## src/rtl/seg7_pkg.sv

```systemverilog
// Shared 7-segment definitions: active-low glyph patterns (bit0=a .. bit6=g) and digit types.
package seg7_pkg;

  localparam int NUM_DIGITS = 6;

  typedef logic [6:0] seg_t;
  typedef logic [3:0] nibble_t;

  localparam seg_t SEG_0     = 7'b1000000;
  localparam seg_t SEG_1     = 7'b1111001;
  localparam seg_t SEG_2     = 7'b0100100;
  localparam seg_t SEG_3     = 7'b0110000;
  localparam seg_t SEG_4     = 7'b0011001;
  localparam seg_t SEG_5     = 7'b0010010;
  localparam seg_t SEG_6     = 7'b0000010;
  localparam seg_t SEG_7     = 7'b1111000;
  localparam seg_t SEG_8     = 7'b0000000;
  localparam seg_t SEG_9     = 7'b0010000;
  localparam seg_t SEG_A     = 7'b0001000;
  localparam seg_t SEG_B     = 7'b0000011;
  localparam seg_t SEG_C     = 7'b1000110;
  localparam seg_t SEG_D     = 7'b0100001;
  localparam seg_t SEG_E     = 7'b0000110;
  localparam seg_t SEG_F     = 7'b0001110;
  localparam seg_t SEG_BLANK = 7'b1111111;

endpackage

```

## src/rtl/seg7_decode.sv

```systemverilog
// Pattern -> {valid, nibble}; exact inverse of the display encoder, combinational.
// Anything that is not one of the 16 glyphs (blank included) reads as nibble 0, invalid.
module seg7_decode
  import seg7_pkg::*;
(
  input  seg_t    i_seg,
  output nibble_t o_nib,
  output logic    o_vld
);

  always_comb begin
    o_nib = 4'h0;
    o_vld = 1'b1;
    case (i_seg)
      SEG_0:   o_nib = 4'h0;
      SEG_1:   o_nib = 4'h1;
      SEG_2:   o_nib = 4'h2;
      SEG_3:   o_nib = 4'h3;
      SEG_4:   o_nib = 4'h4;
      SEG_5:   o_nib = 4'h5;
      SEG_6:   o_nib = 4'h6;
      SEG_7:   o_nib = 4'h7;
      SEG_8:   o_nib = 4'h8;
      SEG_9:   o_nib = 4'h9;
      SEG_A:   o_nib = 4'hA;
      SEG_B:   o_nib = 4'hB;
      SEG_C:   o_nib = 4'hC;
      SEG_D:   o_nib = 4'hD;
      SEG_E:   o_nib = 4'hE;
      SEG_F:   o_nib = 4'hF;
      default: o_vld = 1'b0;
    endcase
  end

endmodule

```

## src/rtl/seg7_reader.sv

```systemverilog
// Samples six 7-segment buses round-robin, debounces each digit over STABLE_SCANS samples and
// reports committed changes at sweep end over valid/ready; outputs freeze while a report waits.
module seg7_reader
  import seg7_pkg::*;
#(
  parameter int SCAN_DIV     = 1,
  parameter int STABLE_SCANS = 3
) (
  input  logic        CLOCK_50,
  input  logic        RESET_N,
  input  logic [6:0]  HEX0,
  input  logic [6:0]  HEX1,
  input  logic [6:0]  HEX2,
  input  logic [6:0]  HEX3,
  input  logic [6:0]  HEX4,
  input  logic [6:0]  HEX5,
  output logic [23:0] value,
  output logic [5:0]  digit_valid,
  output logic        out_valid,
  input  logic        out_ready
);

  localparam int               DIV_W    = (SCAN_DIV > 1) ? $clog2(SCAN_DIV) : 1;
  localparam logic [DIV_W-1:0] DIV_LAST = DIV_W'(SCAN_DIV - 1);
  localparam logic [3:0]       STABLE   = 4'(STABLE_SCANS);

  seg_t    [NUM_DIGITS-1:0]      w_hex_in;
  seg_t    [NUM_DIGITS-1:0]      r_sync1;
  seg_t    [NUM_DIGITS-1:0]      r_sync2;
  seg_t    [NUM_DIGITS-1:0]      r_last;
  logic    [NUM_DIGITS-1:0][3:0] r_cnt;
  nibble_t [NUM_DIGITS-1:0]      r_com_nib;
  nibble_t [NUM_DIGITS-1:0]      w_com_nib_nxt;
  logic    [NUM_DIGITS-1:0]      r_com_vld;
  logic    [NUM_DIGITS-1:0]      w_com_vld_nxt;
  logic    [DIV_W-1:0]           r_div;
  logic    [2:0]                 r_idx;
  logic    [23:0]                r_value;
  logic    [5:0]                 r_digit_vld;
  logic                          r_out_vld;

  seg_t       w_raw;
  nibble_t    w_dec_nib;
  logic       w_dec_vld;
  logic       w_sample;
  logic       w_sweep_end;
  logic [3:0] w_cnt_nxt;
  logic       w_differs;
  logic       w_load;

  assign w_hex_in    = {HEX5, HEX4, HEX3, HEX2, HEX1, HEX0};
  assign w_sample    = (r_div == DIV_LAST);
  assign w_sweep_end = w_sample && (r_idx == 3'd5);
  assign w_raw       = r_sync2[r_idx];

  seg7_decode u_decode (
    .i_seg (w_raw),
    .o_nib (w_dec_nib),
    .o_vld (w_dec_vld)
  );

  // The sweep-end compare uses the next committed set so digit 5 is reported in its own sweep.
  always_comb begin
    w_cnt_nxt = 4'd1;
    if (w_raw == r_last[r_idx]) begin
      w_cnt_nxt = (r_cnt[r_idx] >= STABLE) ? STABLE : r_cnt[r_idx] + 4'd1;
    end
    w_com_nib_nxt = r_com_nib;
    w_com_vld_nxt = r_com_vld;
    if (w_sample && (w_cnt_nxt == STABLE)) begin
      w_com_nib_nxt[r_idx] = w_dec_nib;
      w_com_vld_nxt[r_idx] = w_dec_vld;
    end
  end

  assign w_differs = ({w_com_nib_nxt, w_com_vld_nxt} != {r_value, r_digit_vld});
  assign w_load    = w_sweep_end && w_differs && (!r_out_vld || out_ready);

  always_ff @(posedge CLOCK_50 or negedge RESET_N) begin
    if (!RESET_N) begin
      r_sync1     <= '0;
      r_sync2     <= '0;
      r_last      <= '0;
      r_cnt       <= '0;
      r_com_nib   <= '0;
      r_com_vld   <= '0;
      r_div       <= '0;
      r_idx       <= '0;
      r_value     <= '0;
      r_digit_vld <= '0;
      r_out_vld   <= 1'b0;
    end else begin
      r_sync1   <= w_hex_in;
      r_sync2   <= r_sync1;
      r_div     <= (r_div == DIV_LAST) ? '0 : r_div + 1'b1;
      r_com_nib <= w_com_nib_nxt;
      r_com_vld <= w_com_vld_nxt;
      if (w_sample) begin
        r_last[r_idx] <= w_raw;
        r_cnt[r_idx]  <= w_cnt_nxt;
        r_idx         <= (r_idx == 3'd5) ? 3'd0 : r_idx + 3'd1;
      end
      if (w_load) begin
        r_value     <= w_com_nib_nxt;
        r_digit_vld <= w_com_vld_nxt;
        r_out_vld   <= 1'b1;
      end else if (out_ready) begin
        r_out_vld   <= 1'b0;
      end
    end
  end

  assign value       = r_value;
  assign digit_valid = r_digit_vld;
  assign out_valid   = r_out_vld;

endmodule

```

## config.mk

```make
export PLATFORM = asap7
export DESIGN_NAME = seg7_reader
export DESIGN_NICKNAME = d
export VERILOG_FILES = /design/src/rtl/seg7_pkg.sv /design/src/rtl/seg7_decode.sv /design/src/rtl/seg7_reader.sv
export SDC_FILE = /design/constraint.sdc
export NUM_CORES = 1
export LEC_CHECK = 0
export BUFFER_PORTS_ARGS = -buffer_cell BUFx4_ASAP7_75t_R
export CAP_MARGIN = 30
export CORE_MARGIN = 1.2
export CORE_UTILIZATION = 35
export CORNER = TC
export CTS_CLUSTER_SIZE = 14
export DETAILED_ROUTE_END_ITERATION = 16
export MAX_ROUTING_LAYER = M5
export SLEW_MARGIN = 20
export SYNTH_ARGS = -nofsm -noshare
export SYNTH_HDL_FRONTEND = slang
export SYNTH_HIERARCHICAL = 1
export SYNTH_MINIMUM_KEEP_SIZE = 0
export SYNTH_SLANG_ARGS = --single-unit
```

## constraint.sdc

```tcl
# times in ps, capacitances in fF
create_clock -name CLOCK_50 -period 960 [get_ports CLOCK_50]
set_input_delay 240 -clock CLOCK_50 [delete_from_list [all_inputs] [get_ports CLOCK_50]]
set_output_delay 240 -clock CLOCK_50 [all_outputs]
set_load 3 [all_outputs]
```

## asap7_excerpts/config.mk

```make
# Some lines of asap7/config.mk
# A value set with ?= is a default, which the design's own settings replace.
export DONT_USE_CELLS          = *x1p*_ASAP7* *xp*_ASAP7*
export DONT_USE_CELLS          += SDF* ICG*
export MIN_ROUTING_LAYER       ?= M2
export MIN_CLK_ROUTING_LAYER   ?= M4
export MAX_ROUTING_LAYER       ?= M7
```

## asap7_excerpts/tech.lef

```lef
# Some lines of asap7/lef/asap7_tech_1x_201209.lef
LAYER M2
  TYPE ROUTING ;
  DIRECTION HORIZONTAL ;
  WIDTH 0.018 ;
  PITCH 0.045 0.036 ;
END M2
LAYER M3
  TYPE ROUTING ;
  DIRECTION VERTICAL ;
  PITCH 0.036 ;
  WIDTH 0.018 ;
END M3
LAYER M4
  TYPE ROUTING ;
  DIRECTION HORIZONTAL ;
  PITCH 0.048 ;
  WIDTH 0.024 ;
END M4
LAYER M5
  TYPE ROUTING ;
  DIRECTION VERTICAL ;
  PITCH 0.048 ;
  WIDTH 0.024 ;
END M5
LAYER M6
  TYPE ROUTING ;
  DIRECTION HORIZONTAL ;
  PITCH 0.064 ;
  WIDTH 0.032 ;
END M6
LAYER M7
  TYPE ROUTING ;
  DIRECTION VERTICAL ;
  PITCH 0.064 ;
  WIDTH 0.032 ;
  TYPE ROUTING ;
  DIRECTION VERTICAL ;
END M7
# Some lines of asap7/lef/asap7sc7p5t_28_R_1x_220121a.lef
SITE asap7sc7p5t
  CLASS CORE ;
  SIZE 0.054 BY 0.270 ;
END asap7sc7p5t
```

## asap7_excerpts/setRC.tcl

```tcl
# Some lines of asap7/setRC.tcl
# Resistance in kohm and capacitance in fF, per um of wire. Final timing uses extracted values instead.
set_layer_rc -layer M2 -resistance 4.62311E-02 -capacitance 1.84542E-01
set_layer_rc -layer M3 -resistance 3.63251E-02 -capacitance 1.53955E-01
set_layer_rc -layer M4 -resistance 2.03083E-02 -capacitance 1.89434E-01
set_layer_rc -layer M5 -resistance 1.93005E-02 -capacitance 1.71593E-01
set_layer_rc -layer M6 -resistance 1.18619E-02 -capacitance 1.76146E-01
set_layer_rc -layer M7 -resistance 1.25311E-02 -capacitance 1.47030E-01
set_wire_rc -signal -resistance 3.23151E-02 -capacitance 1.73323E-01
set_wire_rc -clock -resistance 5.13971E-02 -capacitance 1.44549E-01
```

## asap7_excerpts/cells.lib

```liberty
/* Parts of the Liberty data used for synthesis and timing (excerpt, values as in the source). It
   holds, for a selection of cell families, the type with the most total area after synthesis. Some
   cells of the worst setup path after layout are included. Some of that path's arcs have their
   delay table, with only the index points near the path's slews and loads. Where several tables fit
   an arc's edges, the slowest sets its delay; tables that set no delay on this path are left out.
   All files have the units and conditions of the first. Other cells, attributes and tables are
   omitted. */
/* asap7/lib/NLDM/asap7sc7p5t_AO_RVT_TT_nldm_211120.lib.gz */
library (asap7sc7p5t_AO_RVT_TT_nldm_211120) {
  delay_model : table_lookup;
  capacitive_load_unit (1,ff);
  leakage_power_unit : "1pW";
  time_unit : "1ps";
  voltage_unit : "1V";
  nom_temperature : 25;
  nom_voltage : 0.7;
  operating_conditions (PVT_0P7V_25C) {
    process : 1;
    temperature : 25;
    voltage : 0.7;
  }
  lu_table_template (delay_template_7x7_x1) {
    variable_1 : input_net_transition;
    variable_2 : total_output_net_capacitance;
  }
  cell (AOI211x1_ASAP7_75t_R) {
    area : 0.17496;
    leakage_power () {
      value : 89.8689;
    }
    pin (Y) {
      direction : output;
      function : "(!A1 * !B * !C) + (!A2 * !B * !C)";
      timing () {
        related_pin : "A1";
        timing_sense : negative_unate;
        timing_type : combinational;
        cell_fall (delay_template_7x7_x1) {
          index_1 ("20, 40, 80");
          index_2 ("0.72, 1.44, 2.88");
          values ( \
            "17.8272, 22.1262, 30.5335", \
            "21.9207, 26.6168, 35.3856", \
            "28.1462, 33.9003, 43.6982" \
          );
        }
      }
    }
    pin (A1) {
      direction : input;
      capacitance : 0.821352;
      rise_capacitance : 0.813361;
      fall_capacitance : 0.821352;
    }
    pin (A2) {
      direction : input;
      capacitance : 0.905058;
      rise_capacitance : 0.889274;
      fall_capacitance : 0.905058;
    }
    pin (B) {
      direction : input;
      capacitance : 0.880672;
      rise_capacitance : 0.866963;
      fall_capacitance : 0.880672;
    }
    pin (C) {
      direction : input;
      capacitance : 0.96419;
      rise_capacitance : 0.96419;
      fall_capacitance : 0.96351;
    }
  }
}
/* asap7/lib/NLDM/asap7sc7p5t_INVBUF_RVT_TT_nldm_220122.lib.gz */
library (asap7sc7p5t_INVBUF_RVT_TT_nldm_211120) {
  lu_table_template (delay_template_7x7_x1) {
    variable_1 : input_net_transition;
    variable_2 : total_output_net_capacitance;
  }
  cell (BUFx3_ASAP7_75t_R) {
    area : 0.08748;
    pin (Y) {
      direction : output;
      function : "A";
      timing () {
        related_pin : "A";
        timing_sense : positive_unate;
        timing_type : combinational;
        cell_fall (delay_template_7x7_x1) {
          index_1 ("40, 80, 160");
          index_2 ("11.52, 23.04, 46.08, 92.16");
          values ( \
            "41.1153, 53.6814, 78.6843, 128.637", \
            "50.3196, 63.009, 88.0221, 137.98", \
            "62.9923, 75.8811, 100.929, 150.946" \
          );
        }
      }
    }
    pin (A) {
      direction : input;
      capacitance : 0.62959;
      rise_capacitance : 0.62959;
      fall_capacitance : 0.629566;
    }
  }
  cell (INVx1_ASAP7_75t_R) {
    area : 0.04374;
    leakage_power () {
      value : 51.1588;
    }
    pin (Y) {
      direction : output;
      function : "!A";
      timing () {
        related_pin : "A";
        timing_sense : negative_unate;
        timing_type : combinational;
        cell_rise (delay_template_7x7_x1) {
          index_1 ("5, 10, 20");
          index_2 ("0.72, 1.44");
          values ( \
            "6.90715, 9.84125", \
            "8.69936, 11.6159", \
            "11.5932, 15.2686" \
          );
        }
      }
    }
    pin (A) {
      direction : input;
      capacitance : 0.619928;
      rise_capacitance : 0.619928;
      fall_capacitance : 0.619647;
    }
  }
}
/* asap7/lib/NLDM/asap7sc7p5t_OA_RVT_TT_nldm_211120.lib.gz */
library (asap7sc7p5t_OA_RVT_TT_nldm_211120) {
  lu_table_template (delay_template_7x7_x1) {
    variable_1 : input_net_transition;
    variable_2 : total_output_net_capacitance;
  }
  cell (OA211x2_ASAP7_75t_R) {
    area : 0.11664;
    pin (Y) {
      direction : output;
      function : "(A1 * B * C) + (A2 * B * C)";
      timing () {
        related_pin : "C";
        timing_sense : positive_unate;
        timing_type : combinational;
        when : "(A1 * !A2 * B)";
        cell_rise (delay_template_7x7_x1) {
          index_1 ("5, 10, 20");
          index_2 ("1.44, 2.88, 5.76");
          values ( \
            "27.2437, 31.3882, 38.2983", \
            "28.2983, 32.4518, 39.37", \
            "30.1584, 34.3029, 41.2192" \
          );
        }
      }
    }
    pin (A1) {
      direction : input;
      capacitance : 0.488092;
      rise_capacitance : 0.483123;
      fall_capacitance : 0.488092;
    }
    pin (A2) {
      direction : input;
      capacitance : 0.516908;
      rise_capacitance : 0.516651;
      fall_capacitance : 0.516908;
    }
    pin (B) {
      direction : input;
      capacitance : 0.393812;
      rise_capacitance : 0.393812;
      fall_capacitance : 0.387549;
    }
    pin (C) {
      direction : input;
      capacitance : 0.404454;
      rise_capacitance : 0.404454;
      fall_capacitance : 0.395856;
    }
  }
  cell (OA21x2_ASAP7_75t_R) {
    area : 0.10206;
    leakage_power () {
      value : 177.822;
    }
    pin (Y) {
      direction : output;
      function : "(A1 * B) + (A2 * B)";
    }
    pin (A1) {
      direction : input;
      capacitance : 0.554684;
      rise_capacitance : 0.547145;
      fall_capacitance : 0.554684;
    }
    pin (A2) {
      direction : input;
      capacitance : 0.584891;
      rise_capacitance : 0.583924;
      fall_capacitance : 0.584891;
    }
    pin (B) {
      direction : input;
      capacitance : 0.572654;
      rise_capacitance : 0.572654;
      fall_capacitance : 0.565111;
    }
  }
}
/* asap7/lib/NLDM/asap7sc7p5t_SEQ_RVT_TT_nldm_220123.lib */
library (asap7sc7p5t_SEQ_RVT_TT_nldm_220123) {
  cell (DFFASRHQNx1_ASAP7_75t_R) {
    area : 0.37908;
    leakage_power () {
      value : 288.555;
    }
    pin (QN) {
      direction : output;
      function : "IQN";
    }
    pin (CLK) {
      direction : input;
      capacitance : 0.462899;
      rise_capacitance : 0.462899;
      fall_capacitance : 0.461096;
    }
    pin (D) {
      direction : input;
      capacitance : 0.561679;
      rise_capacitance : 0.561679;
      fall_capacitance : 0.558755;
    }
    pin (RESETN) {
      direction : input;
      capacitance : 0.73979;
      rise_capacitance : 0.73979;
      fall_capacitance : 0.737324;
    }
    pin (SETN) {
      direction : input;
      capacitance : 1.07945;
      rise_capacitance : 1.07724;
      fall_capacitance : 1.07945;
    }
    ff (IQN,IQNN) {
      clear : "!SETN";
      clocked_on : "CLK";
      next_state : "!D";
      preset : "!RESETN";
    }
  }
}
/* asap7/lib/NLDM/asap7sc7p5t_SIMPLE_RVT_TT_nldm_211120.lib.gz */
library (asap7sc7p5t_SIMPLE_RVT_TT_nldm_211120) {
  lu_table_template (delay_template_7x7_x1) {
    variable_1 : input_net_transition;
    variable_2 : total_output_net_capacitance;
  }
  cell (NAND2x1_ASAP7_75t_R) {
    area : 0.08748;
    leakage_power () {
      value : 91.2355;
    }
    pin (Y) {
      direction : output;
      function : "(!A) + (!B)";
    }
    pin (A) {
      direction : input;
      capacitance : 0.990183;
      rise_capacitance : 0.990183;
      fall_capacitance : 0.953971;
    }
    pin (B) {
      direction : input;
      capacitance : 0.990331;
      rise_capacitance : 0.988843;
      fall_capacitance : 0.990331;
    }
  }
  cell (NOR2x1_ASAP7_75t_R) {
    area : 0.08748;
    pin (Y) {
      direction : output;
      function : "(!A * !B)";
      timing () {
        related_pin : "B";
        timing_sense : negative_unate;
        timing_type : combinational;
        cell_fall (delay_template_7x7_x1) {
          index_1 ("80, 160");
          index_2 ("1.44, 2.88");
          values ( \
            "25.9605, 35.1044", \
            "34.8514, 47.2917" \
          );
        }
      }
    }
    pin (A) {
      direction : input;
      capacitance : 1.00136;
      rise_capacitance : 0.963743;
      fall_capacitance : 1.00136;
    }
    pin (B) {
      direction : input;
      capacitance : 1.01718;
      rise_capacitance : 1.01718;
      fall_capacitance : 1.01471;
    }
  }
  cell (XNOR2x2_ASAP7_75t_R) {
    area : 0.16038;
    pin (Y) {
      direction : output;
      function : "(A * B) + (!A * !B)";
      timing () {
        related_pin : "B";
        timing_sense : negative_unate;
        timing_type : combinational;
        when : "!A";
        cell_rise (delay_template_7x7_x1) {
          index_1 ("10, 20");
          index_2 ("1.44, 2.88");
          values ( \
            "29.7374, 33.0178", \
            "32.7222, 36.0274" \
          );
        }
      }
    }
    pin (A) {
      direction : input;
      capacitance : 0.972655;
      rise_capacitance : 0.968393;
      fall_capacitance : 0.972655;
    }
    pin (B) {
      direction : input;
      capacitance : 0.940348;
      rise_capacitance : 0.940348;
      fall_capacitance : 0.83577;
    }
  }
}
```

Use of the excerpt's cells after synthesis
Cells by type
  DFFASRHQNx1: number 202, total area 76.574 sq um
  OA21x2: number 102, total area 10.410 sq um
  NAND2x1: number 111, total area 9.710 sq um
  AOI211x1: number 33, total area 5.774 sq um
  INVx1: number 126, total area 5.511 sq um
  XNOR2x2: number 24, total area 3.849 sq um
  OA211x2: number 28, total area 3.266 sq um
  NOR2x1: number 22, total area 1.925 sq um
  BUFx3: number 18, total area 1.575 sq um
  types not in the excerpt (33): number 383, total area 41.947 sq um
  total: number 1049, total area 160.540 sq um

Slew, load and delay along the final worst setup path
With extracted wires. A load is pins plus wire; the timer also models wire resistance, so a delay can differ from the table's value at that load.
Start of the path
  path type: register -> register
  launch clock arrival: 85.2 ps
Arcs
  DFFASRHQNx1: arc CLK->QN, edges rise->fall, wire delay to the input 0.0 ps, input transition 12.2 ps, load capacitance 5.04 fF, arc delay 79.5 ps, arrival at the output 164.7 ps
  BUFx3: arc A->Y, edges fall->fall, wire delay to the input 0.4 ps, input transition 54.6 ps, load capacitance 29.25 fF, arc delay 52.5 ps, arrival at the output 217.7 ps
  AND2x2: arc B->Y, edges fall->fall, wire delay to the input 11.8 ps, input transition 88.6 ps, load capacitance 0.61 fF, arc delay 39.3 ps, arrival at the output 268.7 ps
  AO21x1: arc B->Y, edges fall->fall, wire delay to the input 0.0 ps, input transition 10.4 ps, load capacitance 1.70 fF, arc delay 26.1 ps, arrival at the output 294.9 ps
  INVx1: arc A->Y, edges fall->rise, wire delay to the input 0.1 ps, input transition 18.1 ps, load capacitance 0.74 fF, arc delay 11.2 ps, arrival at the output 306.1 ps
  AO21x1: arc A2->Y, edges rise->rise, wire delay to the input 0.1 ps, input transition 12.0 ps, load capacitance 9.75 fF, arc delay 54.3 ps, arrival at the output 360.5 ps
  NOR2x1: arc B->Y, edges rise->fall, wire delay to the input 2.2 ps, input transition 94.2 ps, load capacitance 2.58 fF, arc delay 35.1 ps, arrival at the output 397.8 ps
  AND2x2: arc B->Y, edges fall->fall, wire delay to the input 0.2 ps, input transition 42.3 ps, load capacitance 1.85 fF, arc delay 32.2 ps, arrival at the output 430.3 ps
  AO32x1: arc A2->Y, edges fall->fall, wire delay to the input 0.1 ps, input transition 13.8 ps, load capacitance 0.64 fF, arc delay 29.9 ps, arrival at the output 460.3 ps
  OA21x2: arc A1->Y, edges fall->fall, wire delay to the input 0.0 ps, input transition 12.6 ps, load capacitance 0.99 fF, arc delay 24.7 ps, arrival at the output 485.0 ps
  OR5x1: arc D->Y, edges fall->fall, wire delay to the input 0.1 ps, input transition 9.7 ps, load capacitance 7.87 fF, arc delay 76.4 ps, arrival at the output 561.5 ps
  OA21x2: arc A1->Y, edges fall->fall, wire delay to the input 1.6 ps, input transition 67.7 ps, load capacitance 1.62 fF, arc delay 37.4 ps, arrival at the output 600.5 ps
  XNOR2x2: arc B->Y, edges fall->rise, wire delay to the input 0.1 ps, input transition 13.6 ps, load capacitance 0.53 fF, arc delay 28.7 ps, arrival at the output 629.3 ps
  OA211x2: arc C->Y, edges rise->rise, wire delay to the input 0.0 ps, input transition 9.0 ps, load capacitance 0.78 fF, arc delay 26.2 ps, arrival at the output 655.5 ps
  AO21x1: arc A2->Y, edges rise->rise, wire delay to the input 0.1 ps, input transition 12.4 ps, load capacitance 0.76 fF, arc delay 19.2 ps, arrival at the output 674.8 ps
  AND5x1: arc B->Y, edges rise->rise, wire delay to the input 0.1 ps, input transition 12.3 ps, load capacitance 1.24 fF, arc delay 40.3 ps, arrival at the output 715.2 ps
  AND3x1: arc B->Y, edges rise->rise, wire delay to the input 0.2 ps, input transition 20.7 ps, load capacitance 12.63 fF, arc delay 73.5 ps, arrival at the output 788.9 ps
  BUFx6f: arc A->Y, edges rise->rise, wire delay to the input 2.1 ps, input transition 122.2 ps, load capacitance 20.59 fF, arc delay 48.1 ps, arrival at the output 839.1 ps
  AOI211x1: arc A1->Y, edges rise->fall, wire delay to the input 4.0 ps, input transition 40.9 ps, load capacitance 1.41 fF, arc delay 26.5 ps, arrival at the output 869.7 ps
  AOI21x1: arc B->Y, edges fall->rise, wire delay to the input 0.1 ps, input transition 44.7 ps, load capacitance 0.63 fF, arc delay 19.3 ps, arrival at the output 889.1 ps
At the end point
  data arrival time: 889.1 ps
  data required time: 1022.4 ps
  setup slack: 133.3 ps

==> summary.txt <==
outcome -> completed
clock root buffer -> BUFx8
pin slew with the least headroom to its limit -> 228 ps
WL per Instance -> 2.36 µm
Critical path origin -> r_idx[0]
CTS tree -> done
slack of the worst reg-to-reg path -> 133 ps
effective utilization at floorplan -> 0.357
maximum buffer depth of the clock tree -> 3
global-route wire length before repair -> 5.26 mm
htree depth -> 1
Fin Hold WS -> 40.7 ps
Netlist cell types -> 42
die height -> 23.8 µm
vias in the first global route -> 9525
worst hold-check path type -> register to register
number of failing setup endpoints in the final timing report -> 0
clock tree skew after final layout -> 9.26 ps
#FFs+latches synth -> 202
ratio of cells with drive above 1 in the final layout -> 0.283
overall die area -> 567 µm²
number of gates resized after CTS -> 0
RD Place Congestion -> 0.617
First-pass DRT Iterations -> 4
Worst Setup End Kind -> register
Area growth syn-to-layout -> 14.3%
relative contribution of combinational cells to total power -> 0.271
internal cell power -> 434 µW
boundary pin count -> 76
clock buffer count from CTS -> 18
proportion of total power due to net switching -> 0.314
power per cell area -> 3440 mW/mm²
average size of a mapped cell -> 0.153 µm²
Flop pwr share -> 0.382
final cycle utilization of the critical path -> 0.861
clock sinks -> 202
Crit Reg-Reg Startpoint -> r_idx[0]
Clock power frac -> 0.347
Startpoint Class -> register
max capacitance violation total -> 0
number of endpoints with negative hold slack in the final report -> 0
n_diodes -> 0
tightest slew margin relative to the limit -> 0.287
category of the most critical setup path -> register to register
total negative setup slack -> 0 ps
number of max-slew violations in the final report -> 0
gr usage total -> 0.0942
peak fanout along the critical path -> 36
hold buffer count at cts -> 0
startpoint of the most critical hold path -> r_sync1[5]
total length of routed wires -> 3.42 mm
Initial DRC Count -> 241
Min Clock Period, post-route -> 827 ps
net total in the final layout -> 1339
worst supply voltage drop on vdd -> 1.50 mV
critical path data arrival time -> 889 ps
pin count of the biggest net entering global routing -> 72
Post-Syn Area -> 161 µm²
drt via density -> 7.30
commonest cells after routing, fill and taps aside -> DFFASRHQNx1, TIEHIx1, INVx1, NAND2x1, OA21x2
drt drc -> 0
horizontal extent of the die -> 23.8 µm
total vias in the final route -> 10595
Final HPWL DP -> 2.39 mm
number of placement rows -> 78
remaining global-route overflow -> 0
leak pwr -> 0.132 µW
maximum clock frequency -> 1.21 GHz
setup repair after global routing missed its margin -> no
Seq/Total Area, Yosys -> 0.477
post-CTS clock slew at the launch and capture registers of the worst setup and hold paths -> 14 ps
clock latency reported for the late side of the worst-skew pair -> 87 ps
Port Buffer Count -> 75
CORE AREA -> 449 µm²
postcts setup bufs -> 0
critical path required time -> 1022 ps
synthesized instance count -> 1049
P_sw -> 198 µW
number of antenna-violating nets in the routed design -> 0
Yosys Warn Count -> 33
## cells in the mapped netlist
master / count / share of area
AND5x2: 1 / 0.0018
NOR3x2: 1 / 0.0018
OA21x2: 102 / 0.065
OAI22x1: 11 / 0.010
OR4x1: 20 / 0.013
OR3x1: 22 / 0.012
AO31x2: 3 / 0.0044
OAI21x1: 15 / 0.011
AND3x1: 17 / 0.0093
AND5x1: 7 / 0.0051
INVx1: 126 / 0.034
BUFx12f: 2 / 0.0033
AOI21x1: 42 / 0.031
BUFx3: 18 / 0.0098
AND4x1: 12 / 0.0076
XNOR2x2: 24 / 0.024
NOR3x1: 1 / 0.0010
NOR2x2: 1 / 0.00091
AO211x2: 5 / 0.0073
OA222x2: 1 / 0.0011
AOI22x1: 8 / 0.0073
AOI221x1: 2 / 0.0025
DFFASRHQNx1: 202 / 0.48
INVx4: 1 / 0.00054
OA211x2: 28 / 0.020
AO21x1: 44 / 0.024
AO22x1: 7 / 0.0057
AO32x1: 6 / 0.0044
NAND3x1: 2 / 0.0020
NAND2x1: 111 / 0.060
INVx2: 2 / 0.00073
OR2x2: 12 / 0.0065
OA22x2: 4 / 0.0036
BUFx2: 50 / 0.023
OR5x1: 7 / 0.0051
AND2x2: 40 / 0.022
XOR2x2: 20 / 0.020
AOI211x1: 33 / 0.036
TIEHIx1: 1 / 0.00027
AO221x1: 10 / 0.0091
BUFx6f: 6 / 0.0054
NOR2x1: 22 / 0.012
## worst paths after layout
check / endpoint / depth (start not counted)
max: value[16] / 19
min: r_sync2[5] / 1
max reg2reg: value[16] / 19
min reg2reg: r_sync2[5] / 1
max in group asynchronous: r_sync1[17] / 3
min in group asynchronous: r_com_nib[15] / 1
## cell type report
type | instances | area [µm²]
sequential | 202 | 76.6
inverter | 129 | 5.72
clock inverter | 1 | 0.102
tie | 202 | 8.84
tap | 156 | 4.55
clock buffer | 20 | 5.83
fill | 2190 | 266
timing repair buffer | 100 | 10.3
multi-input combinational | 641 | 71.6
## flip-flops by register name (all words and copies together) (netlist names)
| name | flops |
|---|---|
| r_com_nib | 24 |
| r_sync2 | 42 |
| r_sync1 | 42 |
| value | 24 |
| r_last | 42 |
| r_idx | 3 |
| out_valid | 1 |
| digit_valid | 6 |
| r_cnt | 12 |
| r_com_vld | 6 |
## logic make-up after synthesis
family                    after synthesis  synth area share
xor gates and xnor gates               44            0.0440
and+or+nand+nor                       276             0.160
DFF                                   202             0.477
buffers and inverters                 205            0.0768
other                                   1          0.000272
AOI/OAI and AO/OA                     321             0.242
## per-layer routing
metal | global-route usage | up-vias | routed length [µm]
M1 | - | 3838 | -
M2 | 0.171 | 6138 | 1350
M3 | 0.153 | 539 | 1740
M4 | 0.0138 | 80 | 261
M5 | 0.0123 | 0 | 78
M6 | - | 0 | 0
M7 | - | - | 0
## power groups by stage
stage / registers (µW) / clock network, µW / logic [µW]
after floorplan: 240 / 0 / 126
after global placement: 245 / 0 / 171
after detailed placement: 245 / 0 / 171
after CTS: 241 / 223 / 172
after global routing: 243 / 232 / 180
final: 241 / 219 / 171
## stage by stage
step | setup slack [ps] | instance area [µm²] | utilization | total power (µW) | std cells
final | 133 | 183 | 0.408 | 632 | 1451
after global routing | 102 | 183 | 0.408 | 655 | 1451
after CTS | 137 | 183 | 0.408 | 636 | 1450
after detailed placement | 135 | 177 | 0.394 | 416 | 1429
after global placement | 144 | 177 | 0.394 | 416 | 1429
after floorplan | 212 | 169 | - | 366 | 1250
## critical path, cell delays in order (launching register included)
cell         delay, ps
DFFASRHQNx1         79
BUFx3               53
AND2x2              39
AO21x1              26
INVx1               11
AO21x1              54
NOR2x1              35
AND2x2              32
AO32x1              30
OA21x2              25
OR5x1               76
OA21x2              37
XNOR2x2             29
OA211x2             26
AO21x1              19
AND5x1              40
AND3x1              73
BUFx6f              48
AOI211x1            27
AOI21x1             19
Note: power is estimated with default switching activity, not from simulation.
